## config.mk

```make
export PLATFORM = ihp-sg13g2
export DESIGN_NAME = imem_prog_loader_flat
export DESIGN_NICKNAME = d
export VERILOG_FILES = /design/src/rtl/imem_prog_loader_if.sv /design/src/rtl/imem_prog_loader.sv /design/src/flat_wrapper.sv
export SDC_FILE = /design/constraint.sdc
export NUM_CORES = 1
export LEC_CHECK = 0
export BUFFER_PORTS_ARGS = -buffer_cell sg13g2_buf_1
export CORE_AREA = 22 22 130 176
export DETAILED_ROUTE_END_ITERATION = 12
export DIE_AREA = 0 0 152 198
export GPL_TIMING_DRIVEN = 0
export PLACE_DENSITY = 0.81
export SYNTH_ARGS = -nofsm -noshare
export SYNTH_HDL_FRONTEND = slang
export SYNTH_SLANG_ARGS = --single-unit
export TNS_END_PERCENT = 50
```

## constraint.sdc

```tcl
create_clock -name clk -period 1.8 [get_ports clk]
set_clock_uncertainty 0.05 [all_clocks]
set_input_delay 0.18 -clock clk [delete_from_list [all_inputs] [get_ports clk]]
set_output_delay 0.18 -clock clk [all_outputs]
set_load 0.03 [all_outputs]
```

## src/rtl/imem_prog_loader_if.sv

```systemverilog
// ---------------------------------------------------------------------------
// imem_prog_loader_if
//
// Bundles the two buses the program loader sits between:
//   - the byte-serial program stream (valid/ready handshake)
//   - the instruction-memory write port
//
// Signals:
//   in_data    [7:0]        program stream byte
//   in_valid                in_data valid
//   in_ready                loader can accept a byte this cycle
//   imem_we                 instruction memory write enable (1-cycle pulse)
//   imem_addr  [ADDR_W-1:0] word address for the write
//   imem_wdata [31:0]       instruction word
//
// Modports:
//   master - the environment: drives the byte stream, observes the write port
//   slave  - the loader: consumes the byte stream, drives the write port
// ---------------------------------------------------------------------------
interface imem_prog_loader_if #(
    parameter int ADDR_W = 8
);
    logic [7:0]        in_data;
    logic              in_valid;
    logic              in_ready;
    logic              imem_we;
    logic [ADDR_W-1:0] imem_addr;
    logic [31:0]       imem_wdata;

    modport master (
        output in_data,
        output in_valid,
        input  in_ready,
        input  imem_we,
        input  imem_addr,
        input  imem_wdata
    );

    modport slave (
        input  in_data,
        input  in_valid,
        output in_ready,
        output imem_we,
        output imem_addr,
        output imem_wdata
    );
endinterface

```

## src/rtl/imem_prog_loader.sv

```systemverilog
// ---------------------------------------------------------------------------
// imem_prog_loader
//
// Receives a byte-serial program image, packs it into 32-bit little-endian
// instruction words, writes them into instruction memory and releases the
// core from reset only once the whole image has arrived with a good checksum.
//
// Stream format: N[7:0], N[15:8], then 4*N data bytes (first byte of each
// word lands in bits [7:0]), then one checksum byte = XOR of the data bytes.
//
// Ports:
//   clk       system clock
//   rst       synchronous, active-high reset
//   start     begin a load (honoured only when no load is in progress)
//   bus       imem_prog_loader_if.slave: byte stream in, imem write port out
//   core_rst  held-in-reset request to the core (low only after a good load)
//   busy      load in progress
//   done      load completed, checksum good
//   error     load aborted: bad length or checksum mismatch
// ---------------------------------------------------------------------------
module imem_prog_loader #(
    parameter int ADDR_W = 8
) (
    input  logic                clk,
    input  logic                rst,
    input  logic                start,
    imem_prog_loader_if.slave   bus,
    output logic                core_rst,
    output logic                busy,
    output logic                done,
    output logic                error
);

    typedef enum logic [2:0] {
        IDLE,
        LEN0,
        LEN1,
        DATA,
        WRITE,
        CHK,
        DONE,
        ERR
    } state_t;

    // Number of words the memory can hold; a length equal to this is legal.
    localparam logic [32:0] CAPACITY = 33'd1 << ADDR_W;

    state_t            state;
    state_t            next_state;
    logic [15:0]       len;
    logic [1:0]        byte_idx;
    logic [ADDR_W-1:0] word_idx;
    logic [23:0]       word_buf;
    logic [7:0]        checksum;
    logic [ADDR_W-1:0] addr_q;
    logic [31:0]       wdata_q;

    logic              xfer;
    logic [15:0]       len_full;
    logic              len_bad;
    logic              last_word;

    // in_ready depends on state only, so xfer never feeds back into in_ready.
    assign xfer      = bus.in_valid && bus.in_ready;
    assign len_full  = {bus.in_data, len[7:0]};
    assign len_bad   = (len_full == 16'd0) || ({17'd0, len_full} > CAPACITY);
    // Compared in a wide domain so a full-capacity load never wraps word_idx.
    assign last_word = (33'(word_idx) == (33'(len) - 33'd1));

    assign bus.imem_addr  = addr_q;
    assign bus.imem_wdata = wdata_q;

    // State register.
    always_ff @(posedge clk) begin
        if (rst) begin
            state <= IDLE;
        end else begin
            state <= next_state;
        end
    end

    // Next-state and Moore outputs; core_rst is released only while in DONE.
    always_comb begin
        next_state   = state;
        bus.in_ready = 1'b0;
        bus.imem_we  = 1'b0;
        busy         = 1'b0;
        done         = 1'b0;
        error        = 1'b0;
        core_rst     = 1'b1;
        case (state)
            IDLE: begin
                if (start) next_state = LEN0;
            end
            LEN0: begin
                bus.in_ready = 1'b1;
                busy         = 1'b1;
                if (xfer) next_state = LEN1;
            end
            LEN1: begin
                bus.in_ready = 1'b1;
                busy         = 1'b1;
                if (xfer) next_state = len_bad ? ERR : DATA;
            end
            DATA: begin
                bus.in_ready = 1'b1;
                busy         = 1'b1;
                if (xfer && (byte_idx == 2'd3)) next_state = WRITE;
            end
            WRITE: begin
                bus.imem_we = 1'b1;
                busy        = 1'b1;
                next_state  = last_word ? CHK : DATA;
            end
            CHK: begin
                bus.in_ready = 1'b1;
                busy         = 1'b1;
                if (xfer) next_state = (bus.in_data == checksum) ? DONE : ERR;
            end
            DONE: begin
                done     = 1'b1;
                core_rst = 1'b0;
                if (start) next_state = LEN0;
            end
            ERR: begin
                error = 1'b1;
                if (start) next_state = LEN0;
            end
            default: next_state = IDLE;
        endcase
    end

    // Datapath: length capture, byte packing, checksum and write-port
    // registers. The write address/data are captured with the 4th byte so
    // they are valid during WRITE and simply hold afterwards.
    always_ff @(posedge clk) begin
        if (rst) begin
            len      <= '0;
            byte_idx <= '0;
            word_idx <= '0;
            word_buf <= '0;
            checksum <= '0;
            addr_q   <= '0;
            wdata_q  <= '0;
        end else begin
            case (state)
                IDLE, DONE, ERR: begin
                    if (start) begin
                        len      <= '0;
                        byte_idx <= '0;
                        word_idx <= '0;
                        checksum <= '0;
                    end
                end
                LEN0: begin
                    if (xfer) len[7:0] <= bus.in_data;
                end
                LEN1: begin
                    if (xfer) begin
                        len[15:8] <= bus.in_data;
                        byte_idx  <= '0;
                        word_idx  <= '0;
                    end
                end
                DATA: begin
                    if (xfer) begin
                        checksum <= checksum ^ bus.in_data;
                        byte_idx <= byte_idx + 2'd1;
                        case (byte_idx)
                            2'd0: word_buf[7:0]   <= bus.in_data;
                            2'd1: word_buf[15:8]  <= bus.in_data;
                            2'd2: word_buf[23:16] <= bus.in_data;
                            default: begin
                                addr_q  <= word_idx;
                                wdata_q <= {bus.in_data, word_buf};
                            end
                        endcase
                    end
                end
                WRITE: begin
                    if (!last_word) word_idx <= word_idx + 1'b1;
                end
                default: ;
            endcase
        end
    end

endmodule

```

## src/flat_wrapper.sv

```systemverilog
// flat-port wrapper written by rule: the top's interface ports become plain ports
module imem_prog_loader_flat 
#(
    parameter int ADDR_W = 8
)
  (clk, rst, start, core_rst, busy, done, error, bus_in_data, bus_in_valid, bus_in_ready, bus_imem_we, bus_imem_addr, bus_imem_wdata);
  imem_prog_loader_if #(.ADDR_W(ADDR_W)) bus_i ();
  input  logic clk;
  input  logic rst;
  input  logic start;
  output logic core_rst;
  output logic busy;
  output logic done;
  output logic error;
  input wire logic [$bits(bus_i.in_data)-1:0] bus_in_data;
  input wire logic [$bits(bus_i.in_valid)-1:0] bus_in_valid;
  output wire logic [$bits(bus_i.in_ready)-1:0] bus_in_ready;
  output wire logic [$bits(bus_i.imem_we)-1:0] bus_imem_we;
  output wire logic [$bits(bus_i.imem_addr)-1:0] bus_imem_addr;
  output wire logic [$bits(bus_i.imem_wdata)-1:0] bus_imem_wdata;
  assign bus_i.in_data = bus_in_data;
  assign bus_i.in_valid = bus_in_valid;
  assign bus_in_ready = bus_i.in_ready;
  assign bus_imem_we = bus_i.imem_we;
  assign bus_imem_addr = bus_i.imem_addr;
  assign bus_imem_wdata = bus_i.imem_wdata;
  imem_prog_loader #(.ADDR_W(ADDR_W)) u_core (.clk(clk), .rst(rst), .start(start), .bus(bus_i), .core_rst(core_rst), .busy(busy), .done(done), .error(error));
endmodule
```

==> impl_metrics.env, run 1 <==
export IMPL_status="finished, violations left"
export IMPL_violations="fanout limit"
export IMPL_syn_avg_cell_area_um2=15.6
export IMPL_hold_end="u_core.word_buf[23]$_SDFFE_PP0P_"
export IMPL_port_buffers=47
export IMPL_rows=40
export IMPL_finalHoldViolations=0
export IMPL_finalPower_mw=6.29
export IMPL_vias=4745
export IMPL_root_buffer="buf_8"
export IMPL_wl_metal3_um=7120
export IMPL_critPathArrivalTime_ns=1.77
export IMPL_startpoint_type="flop"
export IMPL_grtUsagemetal4_pct=0.662
export IMPL_wire_per_inst_um=24.1
export IMPL_min_path_type="input pin to flop"
export IMPL_final_nets=818
export IMPL_hold_buffers=0
export IMPL_dp_hpwl_um=15700
export IMPL_syn_area_um2=9380
export IMPL_clkPwrFrac_pct=32.2
export IMPL_clock_latency_ns=0.30
export IMPL_layout_drive_gt1_share_pct=5.77
export IMPL_gr_max_usage_layer="Metal2"
export IMPL_required_ns=1.91
export IMPL_track_usage_pct=9.07
export IMPL_synthCells=602
export IMPL_placed_cell_area_um2=10700
export IMPL_rrSetupSlack_ns=0.14
export IMPL_r2r_end="u_core.word_buf[11]$_SDFFE_PP0P_"
export IMPL_area_delta_synth_final_pct=23.1
export IMPL_seq_area_frac_synth_pct=52.8
export IMPL_drt_iter0_markers=340
export IMPL_tritoncts="done"
export IMPL_reg2reg_depth=9
export IMPL_clk_pin_slew_ns=0.03
export IMPL_ys_types=37
export IMPL_fin_crit_ns=1.66
export IMPL_worst_slew_pin_slew_ns=0.339
export IMPL_grt_util_metal2_pct=26.3
export IMPL_numCtsBuffers=17
export IMPL_setup_ws_ns=0.137
export IMPL_worstPathMaxFanout=8
export IMPL_overflow=0
export IMPL_antennaDiodeCount=0
export IMPL_gp_congestion=0.529
export IMPL_grt_setup_unrepaired="false"
export IMPL_intPower_mw=4.88
export IMPL_die_height_um=198
export IMPL_critPathKind="flop to flop"
export IMPL_final_core_util_pct=71.0
export IMPL_wl_metal2_um=11000
export IMPL_yosysWarningCount=1
export IMPL_metal4WireLength_um=1540
export IMPL_ant_nets=0
export IMPL_drt_total_wl_um=19700
export IMPL_avgViaCountPerCell=5.82
export IMPL_clkSinkCount=101
export IMPL_p_switching_mw=1.42
export IMPL_clockBufferDepth=2
export IMPL_io_pins=58
export IMPL_max_freq_mhz=601
export IMPL_grt_pass1_wl_um=30600
export IMPL_power_density_nw_per_um2=545
export IMPL_drc=0
export IMPL_pwr_share_comb_pct=16.7
export IMPL_start_util_pct=57.7
export IMPL_crit_path_end_kind="flop"
export IMPL_drv_fanout=1
export IMPL_yosys_top_cells_area="dfrbpq_1, nand2_1, a21oi_1, buf_1, nand3_1"
export IMPL_drv_slew=0
export IMPL_antenna_found_initial=0
export IMPL_timing_rr_start="u_core.state[2]$_SDFFE_PP0P_"
export IMPL_drt_pre_antenna_iters=4
export IMPL_switching_share_pct=22.5
export IMPL_dp_slack_ns=-0.0511
export IMPL_metal3_usage_pct=11.4
export IMPL_ys_ff_latch=101
export IMPL_grt_pass1_vias=4503
export IMPL_power_frac_seq_pct=51.0
export IMPL_design_area_um2=11500
export IMPL_tap_cells=0
export IMPL_die_area_um2=30100
export IMPL_synth_area_leader_cell="dfrbpq_1"
export IMPL_fin_crit_sh_pct=92.4
export IMPL_die_w_um=152
export IMPL_ir_drop_v=0.00589
export IMPL_core_area_um2=16300
export IMPL_synth_top_area_share_pct=52.8
export IMPL_p_leak_nw=351
export IMPL_grt_max_degree=17
export IMPL_hold_path_startpoint="bus_in_data[7]"
export IMPL_finalSetupViolCount=0
export IMPL_whs_path_depth=3
export IMPL_slew_headroom_pct=86.5
export IMPL_cap_violations=0
export IMPL_htree_levels=4
## cells by family (layout without fill, tap and decap cells)
| logic type | Yosys count | after routing | share of synthesized area (%) |
|---|---|---|---|
| AOI/OAI and AO/OA | 140 | 140 | 14.4 |
| and+or+nand+nor | 276 | 276 | 24.3 |
| buffers and inverters | 66 | 179 | 5.53 |
| DFF | 101 | 101 | 52.8 |
| xor gates and xnor gates | 14 | 14 | 2.17 |
| other | 1 | 101 | 0.0774 |
| muxes | 4 | 4 | 0.774 |
## area by class of cell
cell class                      count  area, µm²
Buffer                             51        439
Clock buffer                       17        749
Clock inverter                     11       59.9
Fill cell                         781       4710
Inverter                           15       81.6
Multi-Input combinational cell    434       3910
Sequential cell                   101       4950
Tie cell                          101        733
Timing Repair Buffer               85        626
## how the worst max path moves through the flow
stage / end / slack [ns] / startpoint
2_1_floorplan: u_core.word_idx[1]$_SDFFE_PP0P_ / 0.42 / u_core.len[0]$_SDFFE_PP0P_
3_3_place_gp: u_core.word_idx[1]$_SDFFE_PP0P_ / 0.30 / u_core.len[0]$_SDFFE_PP0P_
3_5_place_dp: u_core.bus.imem_wdata[18]$_SDFFE_PP0P_ / -0.05 / u_core.state[1]$_SDFFE_PP0P_
4_1_cts: u_core.bus.imem_wdata[24]$_SDFFE_PP0P_ / 0.005 / u_core.state[1]$_SDFFE_PP0P_
5_1_grt: bus_imem_we / 0.03 / u_core.state[2]$_SDFFE_PP0P_
6_report: u_core.word_buf[11]$_SDFFE_PP0P_ / 0.14 / u_core.state[2]$_SDFFE_PP0P_
## synth_stat cells (all sizes together)
cell type	instances
a21o	7
nand4	8
o21ai	24
xor2	5
a21oi	94
dfrbpq	101
nor2b	11
buf	51
a22oi	13
mux2	4
nand3	24
and3	4
or2	3
xnor2	9
and2	9
nand3b	3
nor3	9
and4	1
nand2	160
nand2b	7
or3	1
a221oi	2
nor2	28
inv	15
or4	3
tiehi	1
nor4	5
## cell usage in the layout (no fill, tap or decap)
master	n
nor4_2	1
nor2_1	27
xnor2_1	9
nor4_1	4
o21ai_1	24
nand2b_1	6
nand3_1	24
buf_4	3
nand3b_1	3
and3_1	4
and4_1	1
or4_1	3
and2_1	9
nor3_1	7
dfrbpq_1	101
or3_1	1
buf_2	13
nor2b_1	11
inv_1	26
a21oi_2	3
nor3_2	2
buf_16	16
or2_1	3
nand4_1	8
mux2_1	4
nor2_2	1
a221oi_1	2
a21o_1	6
nand2_1	157
a22oi_1	13
nand2b_2	1
nand2_2	3
tiehi	101
a21o_2	1
a21oi_1	91
buf_1	118
xor2_1	5
buf_8	3
## power by group through the flow
stage	clock, mW	combinational [mW]	sequential [mW]
CTS	2.06	1.03	3.21
finish	2.03	1.05	3.21
global route	2.14	1.17	3.21
floorplan	0	0.756	3.23
global placement	0	0.949	3.24
detailed placement	0	1.02	3.24
## per-stage QoR
stage / setup TNS (ns) / hold WS (ns) / instances
3_3_place_gp: 0 / 0.233 / 749
4_1_cts: 0 / 0.0374 / 814
6_report: 0 / 0.0567 / 815
3_5_place_dp: -0.543 / 0.237 / 786
2_1_floorplan: 0 / 0.223 / 702
5_1_grt: 0 / 0.0384 / 815
## routing by layer
layer | vias to the layer above | part of all wire (%)
Metal4 | 2 | 7.8
Metal3 | 190 | 36
Metal1 | 2414 | -
Metal2 | 2139 | 56
Metal5 | - | 0.10
## worst max-delay path, stage by stage (launching register included)
cell and delay (ns):
dfrbpq_1 0.17, buf_1 0.13, nand2b_1 0.17, or2_1 0.14, buf_2 0.09, buf_1 0.15
nor3_2 0.18, buf_1 0.24, nand2_1 0.10, a21oi_1 0.10
## registers in the layout, indices dropped and copies added, names as in the netlist
signal,count
u_core.state,3
u_core.word_idx,8
u_core.checksum,8
u_core.bus.imem_addr,8
u_core.bus.imem_wdata,32
u_core.len,16
u_core.byte_idx,2
u_core.word_buf,24
## repair_timing
item,in CTS,in global routing
setup buffers,0,1
resized for setup,1,5
pin swaps,0,1
endpoints found under the setup margin,25,45
(Power assumes the default switching activity.)
==> run 2: changes to the inputs <==
CORE_AREA = 22 22 136 184   (was 22 22 130 176)
DIE_AREA = 0 0 158 206   (was 0 0 152 198)
PLACE_DENSITY = 0.77   (was 0.81)
clock period = 1.5 ns   (was 1.8 ns; I/O delays follow)
==> impl_metrics.env, run 2 (synthesis gave the netlist of run 1 again) <==
export IMPL_status="finished, violations left"
export IMPL_violations="fanout limit, setup timing"
export IMPL_ant_nets=0
export IMPL_rows=42
export IMPL_ir_drop_v=0.0155
export IMPL_switching_share_pct=23.0
export IMPL_clk_pin_slew_ns=0.03
export IMPL_area_delta_synth_final_pct=25.7
export IMPL_required_ns=1.64
export IMPL_cp_slowest_cell="or4_1"
export IMPL_hold_buffers=0
export IMPL_metal4WireLength_um=1790
export IMPL_timing_critical_path_buf_inv=2
export IMPL_fin_crit_sh_pct=103
export IMPL_placed_cell_area_um2=10700
export IMPL_intPower_mw=5.91
export IMPL_min_path_type="input pin to flop"
export IMPL_die_w_um=158
export IMPL_max_freq_mhz=649
export IMPL_worst_slew_pin_slew_ns=0.380
export IMPL_design_area_um2=11800
export IMPL_cp_common_cell="o21ai_1"
export IMPL_whs_path_depth=3
export IMPL_timing_rr_start="u_core.len[0]$_SDFFE_PP0P_"
export IMPL_drv_slew=0
export IMPL_drt_iter0_markers=410
export IMPL_max_stage_delay_ns=0.22
export IMPL_wire_per_inst_um=25.6
export IMPL_grt_setup_unrepaired="true"
export IMPL_finalHoldViolations=0
export IMPL_io_pins=58
export IMPL_layout_drive_gt1_share_pct=8.38
export IMPL_dp_cells=786
export IMPL_clock_latency_ns=0.30
export IMPL_vias=4870
export IMPL_largest_register_ffs=32
export IMPL_finalSetupViolCount=10
export IMPL_gp_congestion=0.523
export IMPL_port_buffers=47
export IMPL_grt_max_degree=17
export IMPL_fillCellCount=925
export IMPL_clkPwrFrac_pct=31.7
export IMPL_numCtsBuffers=17
export IMPL_drv_fanout=1
export IMPL_crit_family="compound AO/OA/AOI/OAI gates"
export IMPL_seq_area_um2=4950
export IMPL_tritoncts="done"
export IMPL_antenna_found_initial=0
export IMPL_die_height_um=206
export IMPL_multiInputGateArea_um2=3940
export IMPL_final_nets=826
export IMPL_p_leak_nw=449
export IMPL_crit_path_end_kind="flop"
export IMPL_r2r_end="u_core.word_idx[1]$_SDFFE_PP0P_"
export IMPL_core_area_um2=18100
export IMPL_p_switching_mw=1.77
export IMPL_critPathKind="flop to flop"
export IMPL_start_util_pct=51.9
export IMPL_startpoint_type="flop"
export IMPL_final_cells=823
export IMPL_pwr_share_comb_pct=17.9
export IMPL_crit_chain="buf_8 -> or4_1 -> o21ai_1 -> nand3_1 -> a221oi_1 -> buf_4 -> a21oi_2 -> o21ai_1 -> mux2_1"
export IMPL_hold_end="u_core.word_buf[10]$_SDFFE_PP0P_"
export IMPL_finalPower_mw=7.68
export IMPL_antennaDiodeCount=0
export IMPL_overflow=0
export IMPL_drc=0
export IMPL_final_core_util_pct=65.3
export IMPL_drt_total_wl_um=21100
export IMPL_track_usage_pct=8.80
export IMPL_layout_commonest_cell="nand2_1"
export IMPL_reg2reg_depth=9
export IMPL_cap_violations=0
export IMPL_tap_cells=0
export IMPL_wl_metal3_um=7670
export IMPL_worstPathMaxFanout=6
export IMPL_clockBufferDepth=2
export IMPL_htree_levels=4
export IMPL_layout_common_cells="nand2_1, buf_1, tiehi"
export IMPL_power_frac_seq_pct=50.4
export IMPL_avgViaCountPerCell=5.92
export IMPL_die_area_um2=32500
export IMPL_critPathArrivalTime_ns=1.68
export IMPL_drt_pre_antenna_iters=5
export IMPL_dp_hpwl_um=16100
export IMPL_fin_crit_ns=1.54
export IMPL_grt_pass1_vias=4637
export IMPL_power_density_nw_per_um2=651
export IMPL_grt_pass1_wl_um=31600
export IMPL_setup_ws_ns=-0.0415
export IMPL_clkSinkCount=101
export IMPL_root_buffer="buf_8"
export IMPL_slew_headroom_pct=84.9
export IMPL_rrSetupSlack_ns=-0.04
export IMPL_hold_path_startpoint="bus_in_data[2]"
export IMPL_wl_metal2_um=11600
-- run 2: cell count changes in the layout (fill, tap and decap cells not counted), moves of 2 or more --
cell,change
buf_8,+7
buf_1,-5
buf_4,+5
dfrbpq_1,-2
dfrbpq_2,+2
nor2_1,-2
nor2_2,+2
-- run 2: worst max path at each step --
stage / startpoint / end / cells past startpoint
2_1_floorplan: u_core.len[0]$_SDFFE_PP0P_ / u_core.word_idx[1]$_SDFFE_PP0P_ / 9
3_3_place_gp: u_core.len[0]$_SDFFE_PP0P_ / u_core.word_idx[7]$_SDFFE_PP0P_ / 9
3_5_place_dp: u_core.state[1]$_SDFFE_PP0P_ / u_core.bus.imem_wdata[30]$_SDFFE_PP0P_ / 12
4_1_cts: u_core.len[0]$_SDFFE_PP0P_ / u_core.word_idx[1]$_SDFFE_PP0P_ / 9
5_1_grt: u_core.len[0]$_SDFFE_PP0P_ / u_core.state[1]$_SDFFE_PP0P_ / 9
6_report: u_core.len[0]$_SDFFE_PP0P_ / u_core.word_idx[1]$_SDFFE_PP0P_ / 9
-- run 2: cell type report --
class                           instances  share of cell area, %
Buffer                                 48                   3.96
Clock buffer                           17                   6.36
Clock inverter                         11                  0.508
Inverter                               15                  0.708
Multi-Input combinational cell        434                   33.4
Sequential cell                       101                   42.0
Tie cell                              101                   6.22
Timing Repair Buffer                   96                   6.86
-- run 2: metrics by stage --
stage	hold WS, ns	setup TNS (ns)	setup slack (ns)
after floorplan	0.223	0	0.122
after global placement	0.232	-0.00972	-0.00972
after detailed placement	0.238	-14.91	-0.368
after CTS	0.0136	-0.172	-0.0382
after global routing	0.0190	-1.72	-0.151
final	0.0325	-0.254	-0.0415
-- run 2: what timing repair did --
item / CTS / global route
pin swaps: 9 / 15
hold endpoints to repair: 0 / 0
resized for setup: 18 / 25
endpoints found under the setup margin: 84 / 89
setup buffers: 4 / 8
-- run 2: worst reg2reg max path: cells and delay by family (launching register included) --
family,cells,stage delay (ns)
simple gates,2,0.33
buf+inv,2,0.25
mux,1,0.11
compound gates,4,0.52
flops,1,0.18
-- run 2: per-layer routing --
metal	share of wire, %	track usage, %
Metal5	0.11	0
Metal4	8.5	0.407
Metal3	36	11.7
Metal2	55	24.6
-- run 2: power by group through the flow --
stage                     registers (mW)  logic (mW)  clock network (mW)
after CTS                           3.86        1.28                2.47
after floorplan                     3.87       0.907                   0
after global routing                3.87        1.50                2.56
final                               3.87        1.38                2.44
after detailed placement            3.89        1.24                   0
after global placement              3.88        1.14                   0
==> run 3: changes to the inputs <==
TNS_END_PERCENT = 20   (was 50)
==> impl_metrics.env, run 3 (synthesis gave the netlist of run 1 again) <==
export IMPL_crit_chain="buf_8 -> or4_1 -> o21ai_1 -> nand3_1 -> a221oi_1 -> buf_4 -> a21oi_2 -> o21ai_1 -> mux2_1"
export IMPL_drc=0
export IMPL_drv_slew=0
export IMPL_critPathArrivalTime_ns=1.68
export IMPL_p_leak_nw=449
export IMPL_antenna_found_initial=0
export IMPL_root_buffer="buf_8"
export IMPL_startpoint_type="flop"
export IMPL_fin_crit_ns=1.55
export IMPL_max_freq_mhz=647
export IMPL_core_area_um2=18100
export IMPL_timing_critical_path_buf_inv=2
export IMPL_drt_total_wl_um=21100
export IMPL_layout_common_cells="nand2_1, buf_1, tiehi"
export IMPL_clock_latency_ns=0.30
export IMPL_worst_slew_pin_slew_ns=0.376
export IMPL_rows=42
export IMPL_cp_slowest_cell="or4_1"
export IMPL_final_nets=825
export IMPL_tritoncts="done"
export IMPL_final_core_util_pct=65.2
export IMPL_drt_pre_antenna_iters=5
export IMPL_dp_hpwl_um=16100
export IMPL_start_util_pct=51.9
export IMPL_fin_crit_sh_pct=103
export IMPL_avgViaCountPerCell=5.95
export IMPL_io_pins=58
export IMPL_wl_metal2_um=11700
export IMPL_port_buffers=47
export IMPL_max_stage_delay_ns=0.22
export IMPL_clk_pin_slew_ns=0.03
export IMPL_antennaDiodeCount=0
export IMPL_worstPathMaxFanout=6
export IMPL_hold_slack_ns=0.0331
export IMPL_finalHoldViolations=0
export IMPL_grt_pass1_vias=4637
export IMPL_htree_levels=4
export IMPL_drv_fanout=1
export IMPL_layout_commonest_cell="nand2_1"
export IMPL_dp_slack_ns=-0.368
export IMPL_crit_path_end_kind="flop"
export IMPL_overflow=0
export IMPL_cap_violations=0
export IMPL_wl_metal3_um=7740
export IMPL_grt_pass1_wl_um=31600
export IMPL_power_density_nw_per_um2=652
export IMPL_largest_register_ffs=32
export IMPL_layout_drive_gt1_share_pct=8.39
export IMPL_wire_per_inst_um=25.7
export IMPL_area_delta_synth_final_pct=25.6
export IMPL_ant_nets=0
export IMPL_grt_setup_unrepaired="true"
export IMPL_clockBufferDepth=2
export IMPL_tap_cells=0
export IMPL_grt_max_degree=17
export IMPL_clkSinkCount=101
export IMPL_violations="fanout limit, setup timing"
export IMPL_crit_family="compound AO/OA/AOI/OAI gates"
export IMPL_cp_common_cell="o21ai_1"
export IMPL_die_area_um2=32500
export IMPL_status="finished, violations left"
export IMPL_fillCellCount=928
export IMPL_ir_drop_v=0.0154
export IMPL_slew_headroom_pct=85.0
export IMPL_setup_ws_ns=-0.0452
export IMPL_min_path_type="input pin to flop"
export IMPL_die_height_um=206
export IMPL_metal4WireLength_um=1700
export IMPL_numCtsBuffers=17
export IMPL_critPathKind="flop to flop"
export IMPL_track_usage_pct=8.80
export IMPL_drt_iter0_markers=470
export IMPL_gp_congestion=0.523
export IMPL_required_ns=1.63
export IMPL_finalSetupViolCount=10
export IMPL_vias=4887
export IMPL_die_w_um=158
run 3: cell types whose count changed in the layout (fill, tap and decap cells not counted), sizes merged:
cell,previous run,this run
buf,161,160
run 3: worst register-to-register path, stage delays in order (launching register included):
cell and delay (ns):
dfrbpq_1 0.18, buf_8 0.08, or4_1 0.22, o21ai_1 0.12
nand3_1 0.11, a221oi_1 0.19, buf_4 0.17, a21oi_2 0.09
o21ai_1 0.11, mux2_1 0.11
run 3: final timing paths:
path	startpoint	end	slack, ns	cells past startpoint
worst max-delay path	u_core.len[0]$_SDFFE_PP0P_	u_core.word_idx[1]$_SDFFE_PP0P_	-0.05	9
worst min-delay path	bus_in_data[2]	u_core.word_buf[10]$_SDFFE_PP0P_	0.03	3
worst max register to register	u_core.len[0]$_SDFFE_PP0P_	u_core.word_idx[1]$_SDFFE_PP0P_	-0.05	9
worst min register to register	u_core.bus.imem_addr[2]$_SDFFE_PP0P_	u_core.bus.imem_addr[2]$_SDFFE_PP0P_	0.24	2
run 3: area by class of cell:
class                           instances  area, µm²  area share (%)
Tie cell                              101        733            6.22
Clock buffer                           17        749            6.36
Clock inverter                         11       59.9           0.508
Multi-Input combinational cell        434       3940            33.4
Inverter                               15       83.5           0.708
Buffer                                 48        466            3.96
Timing Repair Buffer                   95        802            6.81
Sequential cell                       101       4950            42.0
run 3: power by group:
| group | internal, mW | switching, mW | total (mW) |
|---|---|---|---|
| registers | 3.81 | 0.0631 | 3.87 |
| logic | 0.487 | 0.892 | 1.38 |
| clock network | 1.62 | 0.814 | 2.43 |
run 3: metrics by stage:
stage	area (µm²)	cells	TNS (ns)	power, mW
6_report	11800	822	-0.262	7.68
5_1_grt	11800	822	-1.72	7.92
4_1_cts	11600	817	-0.172	7.61
3_5_place_dp	10700	786	-14.91	5.12
3_3_place_gp	10400	749	-0.00972	5.02
2_1_floorplan	10100	702	0	4.78
run 3: layer usage:
metal / part of all wire (%) / track usage [%] / up-vias
Metal4: 8.0 / 0.407 / 0
Metal1: - / - / 2426
Metal2: 55 / 24.6 / 2219
Metal3: 37 / 11.7 / 242
Metal5: 0 / 0 / -
run 3: what timing repair did:
item,CTS,global route
gates cloned,0,0
setup endpoints to repair,84,89
pin swaps,9,15
setup buffers,4,7
resized for setup,18,25
hold buffers,0,0
